$ cat src/rtl/nwr_pkg.sv
// Shared definitions for the NWRITE traffic generator and receive checker.
package nwr_pkg;

    localparam logic [3:0] FTYPE_NWRITE = 4'h5;
    localparam logic [3:0] TTYPE_NWRITE = 4'h4;

    // Error codes; lower-numbered is not higher priority, the first one seen in a packet wins
    localparam logic [2:0] ERR_NONE       = 3'd0;
    localparam logic [2:0] ERR_NO_LAST    = 3'd1;
    localparam logic [2:0] ERR_EARLY_LAST = 3'd2;
    localparam logic [2:0] ERR_DATA       = 3'd3;
    localparam logic [2:0] ERR_KEEP       = 3'd4;
    localparam logic [2:0] ERR_TYPE       = 3'd5;
    localparam logic [2:0] ERR_SIZE       = 3'd6;

    typedef enum logic [1:0] {
        StIdle,
        StRecv,
        StDrain,
        StReport
    } nwr_state_e;

    // Expected tkeep on the final data beat; MSB is the first byte on the wire
    function automatic logic [7:0] last_keep(input logic [11:0] size_m1);
        logic [2:0] rem;
        logic [3:0] sh;
        rem = size_m1[2:0] + 3'd1;
        sh  = 4'd8 - {1'b0, rem};
        if (rem == 3'd0) begin
            return 8'hff;
        end
        return 8'hff << sh;
    endfunction

endpackage

$ cat src/rtl/nwr_keep_calc.sv
// Expected beat count (size word + data beats) and last-beat tkeep for a given size_m1.
module nwr_keep_calc
    import nwr_pkg::*;
(
    input  logic [11:0] i_size_m1,
    output logic [12:0] o_exp_beats,
    output logic [7:0]  o_last_keep
);

    logic [12:0] w_bytes_p7;

    // (size_m1 + 1 + 7) / 8 data beats, plus the leading size beat
    assign w_bytes_p7  = {1'b0, i_size_m1} + 13'd8;
    assign o_exp_beats = 13'd1 + {3'd0, w_bytes_p7[12:3]};
    assign o_last_keep = last_keep(i_size_m1);

endmodule

$ cat config.mk
export PLATFORM = asap7
export DESIGN_NAME = nwr_keep_calc
export DESIGN_NICKNAME = d
export VERILOG_FILES = /design/src/rtl/nwr_pkg.sv /design/src/rtl/nwr_keep_calc.sv
export SDC_FILE = /design/constraint.sdc
export NUM_CORES = 1
export LEC_CHECK = 0
export ABC_AREA = 0
export BUFFER_PORTS_ARGS = -buffer_cell BUFx2_ASAP7_75t_R
export CAP_MARGIN = 20
export CORE_AREA = 1 1 5.1 5.3
export CORNER = TC
export DETAILED_ROUTE_END_ITERATION = 7
export DIE_AREA = 0 0 6.1 6.3
export PLACE_DENSITY = 0.52
export SETUP_SLACK_MARGIN = 15.0
export SLEW_MARGIN = 20
export SYNTH_ARGS = -nofsm -noshare
export SYNTH_HDL_FRONTEND = slang
export SYNTH_SLANG_ARGS = --single-unit
$ cat constraint.sdc
# times in ps, capacitances in fF
create_clock -name vclk -period 150
set_input_delay 22.5 -clock vclk [all_inputs]
set_output_delay 22.5 -clock vclk [all_outputs]
set_load 5 [all_outputs]
==> metrics.md, run 1 <==
| Metric | Value |
|---|---|
| Vias in the first global route | 338 |
| Min-delay src | i_size_m1[3] |
| P_leak | 0.00776 uW |
| CP Launch Point | i_size_m1[6] |
| Clkbuf count | 0 |
| Total power | ~64 uW |
| Largest net degree at the start of global routing | 8 |
| Outcome | finished with violations |
| YS warnings | 1 |
| CP max-delay cell | AND4x2 |
| Max Freq | approximately 5500 MHz |
| All-Layer GR Usage | 0.0261 |
| Final WS setup | -30.4 ps |
| WL M2 | between 20 and 25 um |
| ANT cells | 0 |
| 1st-iter DRT viols | 3 |
| Worst slack, placed | -38.1 ps |
| Fraction of layout cells with a size suffix above 1 | 0.800 |
| WP data required | 128 ps |
| Final worst path period share | 1.20 |
| Hold Vio Cnt, Final | 0 |
| FF/Latch Area | 0 sq um |
| GRT overflow | 0 |
| Site Rows | 15 |
| Initial Util | 0.178 |
| Cell Pwr Density | 8370 nW/um^2 |
| Dpl cells | 90 |
| DIE AREA | 38.4 sq um |
| Setup violators final | 5 |
| Die H | 6.30 um |
| Syn Inst Count | 29 |
| Post-Syn Area | ~2.9 sq um |
| Number of sequential cells | 0 |
| Drt pass-1 iters | 2 |
| Most used cell, CP | AND4x2 |
| Multi-input logic area | 2.41 sq um |
| WL final | 85 um |
| Worst setup EP type | output pin |
| CP Launch Type | primary input |
| M3 WL | 30 um |
| RSZ-0062 raised after global routing | yes |
| Register area share after synthesis | 0 |
| Violated checks | negative setup slack |
| Critical path type | in -> out |
| Least-Margin Pin Slew | 27.8 ps |
| Nets@finish | between 70 and 80 |
| DRC errors left | 0 |
| Final GP Congestion | 0.493 |
| M4 WL | 25 um |
| Vias per inst | 3.70 |
| Peak VDD IR | 1.68 mV |
| Crit path time final | between 150 and 200 ps |
| CP Max Fanout | 3 |
| DR WL/cell | 0.944 um |
| Core area | ~16 sq um |
| Rel. slew slack | 0.913 |
| Data arrival, critical path | 158 ps |
| Top Ports | 33 |
| Post-DP HPWL | between 70 and 80 um |
| Die W | 6.10 um |
| First-pass GRT wire length | between 100 and 150 um |
| Layout fillers | between 90 and 100 |
| Max-slew violations | 0 |
| # Post-CTS Setup Buffers | 0 |
| Remaining antenna violation count after routing | 0 |
| Worst hold path class | in -> out |
| PortBufs | 27 |
| Sequence of cells on the critical path | BUFx12f > AND4x2 > AND4x2 > XOR2x1 > BUFx3 |
| Distinct cells, synth | 15 |
| CP Buf/Inv Count | 2 |
| CP peak stage delay | around 38 ps |
| Max cap viols | 0 |
| Area Growth Syn to Fin | 161% |
| Vias | 333 |
| Finished Layout Cells | 90 |
| Syn_area_per_cell | between 0.1 and 0.15 sq um |
| Crit path max-delay family | simple AND/OR/NAND/NOR gates |
## cells in the mapped netlist
cell     number  area share
BUFx2         6        0.15
XOR2x2        4        0.22
AND3x1        3       0.090
AND2x2        2       0.060
AND4x2        2       0.080
NAND2x1       2       0.060
XNOR2x2       2        0.11
AO21x1        1       0.030
INVx1         1       0.015
OA21x2        1       0.035
OR2x2         1       0.030
OR3x1         1       0.030
TIEHIx1       1       0.015
TIELOx1       1       0.015
XOR2x1        1       0.060
## per-stage QoR
stage	hold slack (ps)	util	setup TNS [ps]	instance area (sq um)
2_1_floorplan	63.2	-	-21.3	3.00
3_3_place_gp	45.1	0.372	-183	6.11
3_5_place_dp	45.1	0.372	-185	6.11
4_1_cts	45.1	0.453	-117	7.44
5_1_grt	45.1	0.465	-127	7.63
6_report	45.1	0.465	-113	7.63
## worst paths after layout
path / to / slack (ps) / depth (start not counted)
max: o_exp_beats[8] / -30 / 5
min: o_exp_beats[0] / 45 / 0
## metal layers
layer  share of wire  up-vias  track usage
M1                 -      145            -
M2              0.25      143       0.0336
M3              0.35       33       0.0513
M4              0.29       12       0.0321
M5             0.094        0       0.0131
M6                 0        0            0
M7                 0        -            0
## kinds of logic (layout without fill, tap and decap cells)
group | Yosys count | in the layout | share of synthesized area
AND/OR/NAND/NOR | 11 | 11 | 0.350
other | 2 | 4 | 0.0300
buffers and inverters | 7 | 36 | 0.165
AO/OA/AOI/OAI | 2 | 2 | 0.0650
XOR/XNOR | 7 | 7 | 0.390
## layout make-up
| cell class | count | share of cell area |
|---|---|---|
| inverter | 1 | 0.00574 |
| multi-input combinational | 20 | 0.315 |
| tap | 30 | 0.115 |
| tie | 4 | 0.0229 |
| timing repair buffer | 35 | 0.541 |
## power breakdown
group / total, uW / switching, uW / internal [uW]
sequential: 0 / 0 / 0
clock: 0 / 0 / 0
combinational: 63.8 / 29.5 / 34.3
## cell usage in the layout (no fill, tap or decap)
cell / synthesis / layout
BUFx2: 6 / 15
BUFx3: 0 / 8
BUFx6f: 0 / 7
BUFx12f: 0 / 5
XOR2x2: 4 / 4
AND3x1: 3 / 3
TIELOx1: 1 / 3
AND4x2: 2 / 2
XNOR2x2: 2 / 2
AND2x2: 2 / 2
INVx1: 1 / 1
NAND2x2: 0 / 1
XOR2x1: 1 / 1
OR2x2: 1 / 1
OR3x1: 1 / 1
AO21x1: 1 / 1
OA21x2: 1 / 1
NAND2x1: 2 / 1
TIEHIx1: 1 / 1
## repair_timing
action                                  in CTS  in global routing
resized for setup                           38                  4
hold buffers                                 0                  0
endpoints found under the setup margin       8                  8
pin swaps                                    8                  4
Power figures use the tool's default switching activity.
==> inputs of run 2 (changes only) <==
--- a/config.mk
+++ b/config.mk
@@ -5,14 +5,15 @@
 export SDC_FILE = /design/constraint.sdc
 export NUM_CORES = 1
 export LEC_CHECK = 0
-export ABC_AREA = 0
+export ABC_AREA = 1
 export BUFFER_PORTS_ARGS = -buffer_cell BUFx2_ASAP7_75t_R
 export CAP_MARGIN = 20
 export CORE_AREA = 1 1 5.1 5.3
 export CORNER = TC
 export DETAILED_ROUTE_END_ITERATION = 7
 export DIE_AREA = 0 0 6.1 6.3
-export PLACE_DENSITY = 0.52
+export GPL_TIMING_DRIVEN = 0
+export PLACE_DENSITY = 0.64
 export SETUP_SLACK_MARGIN = 15.0
 export SLEW_MARGIN = 20
 export SYNTH_ARGS = -nofsm -noshare
==> run 2 against run 1 <==
The run still ends with negative setup slack unresolved. Fmax shrank 1.9%. Total power grew 18%. Final cell count grew 27%. Wire length grew 42%. Die area is the same. First-iteration DRC count grew to 3.3 times the previous value. Setup slack lost 3.4 ps. Sequential cell count is the same. Clock-buffer cell count is the same.
==> metrics.md, run 2 <==
| Metric | Value |
|---|---|
| Largest net degree at the start of global routing | 8 |
| FF/Latch Area | 0 sq um |
| PortBufs | 29 |
| Die W | 6.10 um |
| Most common cell after layout, fill and taps aside | BUFx2 |
| DIE AREA | 38.4 sq um |
| Vias | 464 |
| Site Rows | 15 |
| Vias in the first global route | 455 |
| WL M2 | 42 um |
| Most used cell, CP | BUFx6f |
| Outcome | finished with violations |
| Final Cell Area | 10.1 sq um |
| Final cell utilization of the core | 0.616 |
| Syn Inst Count | 47 |
| CP max-delay cell | NAND3x1 |
| Max Freq | 5440 MHz |
| Area Growth Syn to Fin | 116% |
| 1st-iter DRT viols | 10 |
| M3 WL | 55 um |
| Core area | 16.4 sq um |
| Fraction of layout cells with a size suffix above 1 | 0.690 |
| Register area share after synthesis | 0 |
| XOR/XNOR Fraction of Synth Area | 0.206 |
| Post-Syn Area | 4.68 sq um |
| DR WL/cell | 1.06 um |
| Hold path depth | 3 |
| YS warnings | 1 |
| Remaining antenna violation count after routing | 0 |
| Max cap viols | 0 |
| Final WS setup | -33.9 ps |
| P_leak | roughly 0.0097 uW |
| Hold_ws | 89.4 ps |
| First-pass GRT wire length | 180 um |
| Violated checks | negative setup slack |
| Least-Margin Pin Slew | 34.6 ps |
| Most frequent cell after synthesis | INVx1 |
| Max-slew violations | 0 |
| Clkbuf count | 0 |
| Worst Hold End | o_exp_beats[1] |
| Sequence of cells on the critical path | BUFx12f > NAND2x2 > BUFx6f > NOR3x2 > NAND3x1 > AOI21x1 > NOR2x2 > BUFx6f |
| Nets@finish | 98 |
| Total power | 75.6 uW |
| Top area cells in the synthesized netlist | XOR2x2, NAND3x1, BUFx2, AOI21x1, INVx1 |
| Post-DP HPWL | 97.4 um |
| Cell Pwr Density | between 7000 and 8000 nW/um^2 |
| Setup violators final | 6 |
| Min-delay src | i_size_m1[4] |
| Final GP Congestion | approximately 0.47 |
| Crit path time final | 184 ps |
| Worst hold path class | in -> out |
| Syn_area_per_cell | 0.0996 sq um |
| Distinct cells, synth | 19 |
| Number of sequential cells | 0 |
| Simple-gate area share of the yosys netlist | 0.464 |
| Worst slack, placed | -58.7 ps |
| Vias per inst | between 4 and 5 |
| M4 WL | around 15 um |
| Top Ports | 33 |
| Compound-Gate Fraction of Synth Area | 0.143 |
| WL final | about 120 um |
| Rel. slew slack | 0.892 |
| WP data required | 128 ps |
| Cell Area, Placed | 7.87 sq um |
| Worst setup EP type | output pin |
| Data arrival, critical path | 161 ps |
| ANT cells | 0 |
| Final worst path period share | 1.23 |
| GRT overflow | 0 |
| Yosys top cell by area | XOR2x2 |
| Drt pass-1 iters | 2 |
| Main combinational cell family by area after synthesis | simple AND/OR/NAND/NOR gates |
| All-Layer GR Usage | 0.0340 |
| Peak VDD IR | approximately 1.9 mV |
| CP Launch Type | primary input |
| Most frequent cells in the layout | BUFx2, BUFx3, BUFx6f |
| RSZ-0062 raised after global routing | yes |
| Hold Vio Cnt, Final | 0 |
| Critical path type | in -> out |
| Hold Buf Count CTS | 0 |
| CP peak stage delay | 21 ps |
| Initial Util | 0.285 |
| DRC errors left | 0 |
| Adder-cell share of the synthesized area | 0 |
| Die H | 6.30 um |
| Synth top cells by count | INVx1, BUFx2, XOR2x2 |
| CP Max Fanout | 5 |
| Top cell type's share of synthesized area | 0.206 |
==> run 2: changes by cell type in the layout (fill, tap and decap cells not counted), sizes merged, moves of 2 or more <==
cell,delta
AOI21,+3
BUF,+6
INV,+7
NAND3,+4
NOR2,+5
OAI21,+2
XNOR2,-2
==> run 2: cell families (layout without fill, tap and decap cells) <==
kind of cell / after synthesis / count (layout)
compound gates: 6 / 6
xor+xnor: 6 / 6
buf+inv: 14 / 49
other cells: 2 / 4
simple gates: 19 / 19
==> run 2: critical path: cells and delay by family <==
kind            cells  cell delay, ps
buf+inv             3              53
simple gates        4              67
compound gates      1              16
==> run 2: repair_timing <==
item / in CTS / in global routing
setup buffers: 5 / 2
gates resized for setup: 42 / 4
cloned: 0 / 0
endpoints found under the setup margin: 8 / 8
pin swaps: 10 / 9
==> run 2: worst max-delay path by stage <==
| stage | startpoint | endpoint | slack [ps] | depth (start not counted) |
|---|---|---|---|---|
| after detailed placement | i_size_m1[4] | o_exp_beats[8] | -59 | 7 |
| after global placement | i_size_m1[4] | o_exp_beats[8] | -59 | 7 |
| after CTS | i_size_m1[5] | o_exp_beats[8] | -40 | 8 |
| final | i_size_m1[5] | o_exp_beats[8] | -34 | 8 |
| after floorplan | i_size_m1[4] | o_exp_beats[8] | -6 | 5 |
| after global routing | i_size_m1[5] | o_exp_beats[8] | -40 | 8 |
==> run 2: final cells by class <==
cell class | instances | area [sq um]
buffer | 6 | 0.437
fill | 99 | 6.30
inverter | 8 | 0.379
multi-input combinational | 31 | 4.23
tap | 30 | 0.875
tie | 4 | 0.175
timing repair buffer | 35 | 4.01
==> run 2: metal layers <==
metal	GRT usage	vias up	part of all wire
M7	0	-	0
M3	0.0618	33	0.45
M5	0.0141	0	0.066
M2	0.0743	208	0.35
M4	0.0172	13	0.12
M6	0	0	0
M1	-	210	-
==> run 2: power breakdown <==
part           switching, uW  internal [uW]
Sequential                 0              0
Clock                      0              0
Combinational           38.4           37.2
==> run 2: stage by stage <==
stage	std cells	TNS, ps
after floorplan	49	-5.75
after global placement	108	-220
after detailed placement	108	-219
after CTS	113	-147
after global routing	114	-167
final	114	-141
==> inputs of run 3 (changes only) <==
--- a/config.mk
+++ b/config.mk
@@ -14,6 +14,7 @@
 export DIE_AREA = 0 0 6.1 6.3
 export GPL_TIMING_DRIVEN = 0
 export PLACE_DENSITY = 0.64
+export RECOVER_POWER = 25
 export SETUP_SLACK_MARGIN = 15.0
 export SLEW_MARGIN = 20
 export SYNTH_ARGS = -nofsm -noshare
==> constraint.sdc (replaced) <==
# times in ps, capacitances in fF
create_clock -name vclk -period 150
set_input_delay 22.5 -clock vclk [all_inputs]
set_output_delay 22.5 -clock vclk [all_outputs]
set_load 10 [all_outputs]
==> run 3 against run 2 <==
The flow still finishes with violations (negative setup slack). Wire length up 1.7%. Via count up 5.4%. Die area unchanged. Total power up 31%. Design area up 2.6%. Clock-buffer cell count unchanged. Final cell count unchanged. Largest cell class unchanged. Largest power group unchanged.
==> metrics.md, run 3 (same netlist as run 2, synthesis figures left out) <==
| Metric | Value |
|---|---|
| Violated checks | negative setup slack |
| Most used cell, CP | BUFx6f |
| CP Buf/Inv Count | 3 |
| Worst setup EP type | output pin |
| FF/Latch Area | 0 sq um |
| CP max-delay cell | BUFx6f |
| Remaining antenna violation count after routing | 0 |
| Clock power share | 0 |
| Cell-internal power | ~40 uW |
| Crit path time final | between 150 and 200 ps |
| Largest net degree at the start of global routing | 8 |
| Critical path type | in -> out |
| Rel. slew slack | 0.841 |
| Comb power frac | 1.000 |
| Reg power frac | 0 |
| Core area | 16.4 sq um |
| Worst path depth | 8 |
| Fraction of layout cells with a size suffix above 1 | 0.702 |
| P_leak | 0.0101 uW |
| DRC errors left | 0 |
| Least-Margin Pin Slew | slightly above 50 ps |
| Vias in the first global route | ~530 |
| Initial Util | 0.285 |
| Finished Layout Cells | 114 |
| Dpl cells | 108 |
| ANT cells | 0 |
| Nets@finish | 98 |
| First-pass GRT wire length | 212 um |
| 1st-iter DRT viols | 4 |
| Vias per inst | ~4.3 |
| Outcome | finished with violations |
| Final GP Congestion | 0.474 |
| Max cap viols | 0 |
| WP data required | roughly 130 ps |
| PortBufs | 29 |
| Max Freq | 5320 MHz |
| Crit path max-delay family | simple AND/OR/NAND/NOR gates |
| GRT overflow | 0 |
| Post-DP HPWL | 101 um |
| DIE AREA | 38.4 sq um |
| Worst hold path class | in -> out |
| Switching Power | 58.9 uW |
| Peak VDD IR | between 2 and 3 mV |
| Switching share of power | 0.595 |
| Clkbuf count | 0 |
| Worst slack, placed | -70.5 ps |
| Final worst path period share | 1.25 |
| Final WS setup | -38.0 ps |
| Sequence of cells on the critical path | BUFx12f > NAND2x2 > BUFx6f > NOR3x2 > NAND3x1 > AOI21x1 > NOR2x2 > BUFx6f |
| WL final | 123 um |
| Hold Vio Cnt, Final | 0 |
| Die H | 6.30 um |
| Layout fillers | 106 |
| Drt pass-1 iters | 2 |
| CP Launch Type | primary input |
| Area Growth Syn to Fin | 122% |
| Most frequent cells in the layout | BUFx2, BUFx6f, INVx1 |
| All-Layer GR Usage | 0.0403 |
| Setup violators final | 7 |
| Most common cell after layout, fill and taps aside | BUFx2 |
| Max-slew violations | 0 |
| Min-delay src | i_size_m1[4] |
| Die W | 6.10 um |
| Number of sequential cells | 0 |
| Setup crit end | o_exp_beats[8] |
| CP peak stage delay | 23 ps |
| Site Rows | 15 |
| Cell Pwr Density | 9540 nW/um^2 |
| Vias | ~490 |
| CP Max Fanout | 5 |
| DR WL/cell | 1.08 um |
| Top Ports | 33 |
| Data arrival, critical path | 165 ps |
| CP Launch Point | i_size_m1[5] |
| RSZ-0062 raised after global routing | yes |
-- run 3: changes by cell type in the layout (fill, tap and decap cells not counted) --
cell / previous run / this run
INVx2: 2 / 1
BUFx4f: 0 / 1
INVx1: 6 / 7
NOR2x1: 3 / 2
AO21x2: 0 / 1
AO21x1: 1 / 0
NOR2x2: 2 / 3
BUFx6f: 8 / 11
BUFx3: 8 / 4
-- run 3: repair_timing --
action / CTS / global route
hold buffers: 0 / 0
setup buffers: 5 / 1
setup endpoints to repair: 10 / 9
cloned: 0 / 0
pin swaps: 10 / 8
gates resized for setup: 52 / 3
-- run 3: power by group through the flow --
stage / Combinational, uW / Clock, uW / Sequential [uW]
after global placement: 78.1 / 0 / 0
after floorplan: 57.6 / 0 / 0
after CTS: 97.4 / 0 / 0
after global routing: 101 / 0 / 0
final: 98.9 / 0 / 0
after detailed placement: 78.5 / 0 / 0
-- run 3: area by class of cell --
cell class	instances	area (sq um)	area share
tie	4	0.175	0.0169
buffer	6	0.437	0.0422
multi-input combinational	31	4.30	0.415
tap	30	0.875	0.0844
timing repair buffer	35	4.21	0.406
inverter	8	0.365	0.0352
-- run 3: how the worst min path moves through the flow --
stage	end	slack, ps	cells past startpoint
floorplan	o_exp_beats[9]	75	1
global placement	o_exp_beats[1]	107	3
detailed placement	o_exp_beats[1]	107	3
CTS	o_exp_beats[1]	98	3
global route	o_exp_beats[1]	99	3
finish	o_exp_beats[1]	97	3
-- run 3: stage by stage --
step	hold slack (ps)	util	area, sq um	setup TNS, ps	total power, uW
floorplan	74.6	-	4.90	-25.6	57.6
global placement	107	0.481	7.89	-289	78.1
detailed placement	107	0.481	7.89	-295	78.5
CTS	97.7	0.619	10.1	-194	97.4
global route	98.9	0.632	10.4	-215	101
finish	97.4	0.632	10.4	-186	98.9
-- run 3: metal layers --
layer,routed length [um],global-route usage,vias to the layer above
M1,-,-,210
M2,39,0.0844,227
M3,54,0.0740,37
M4,17,0.0218,15
M5,12,0.0185,0
M6,0,0,0
M7,0,0,-
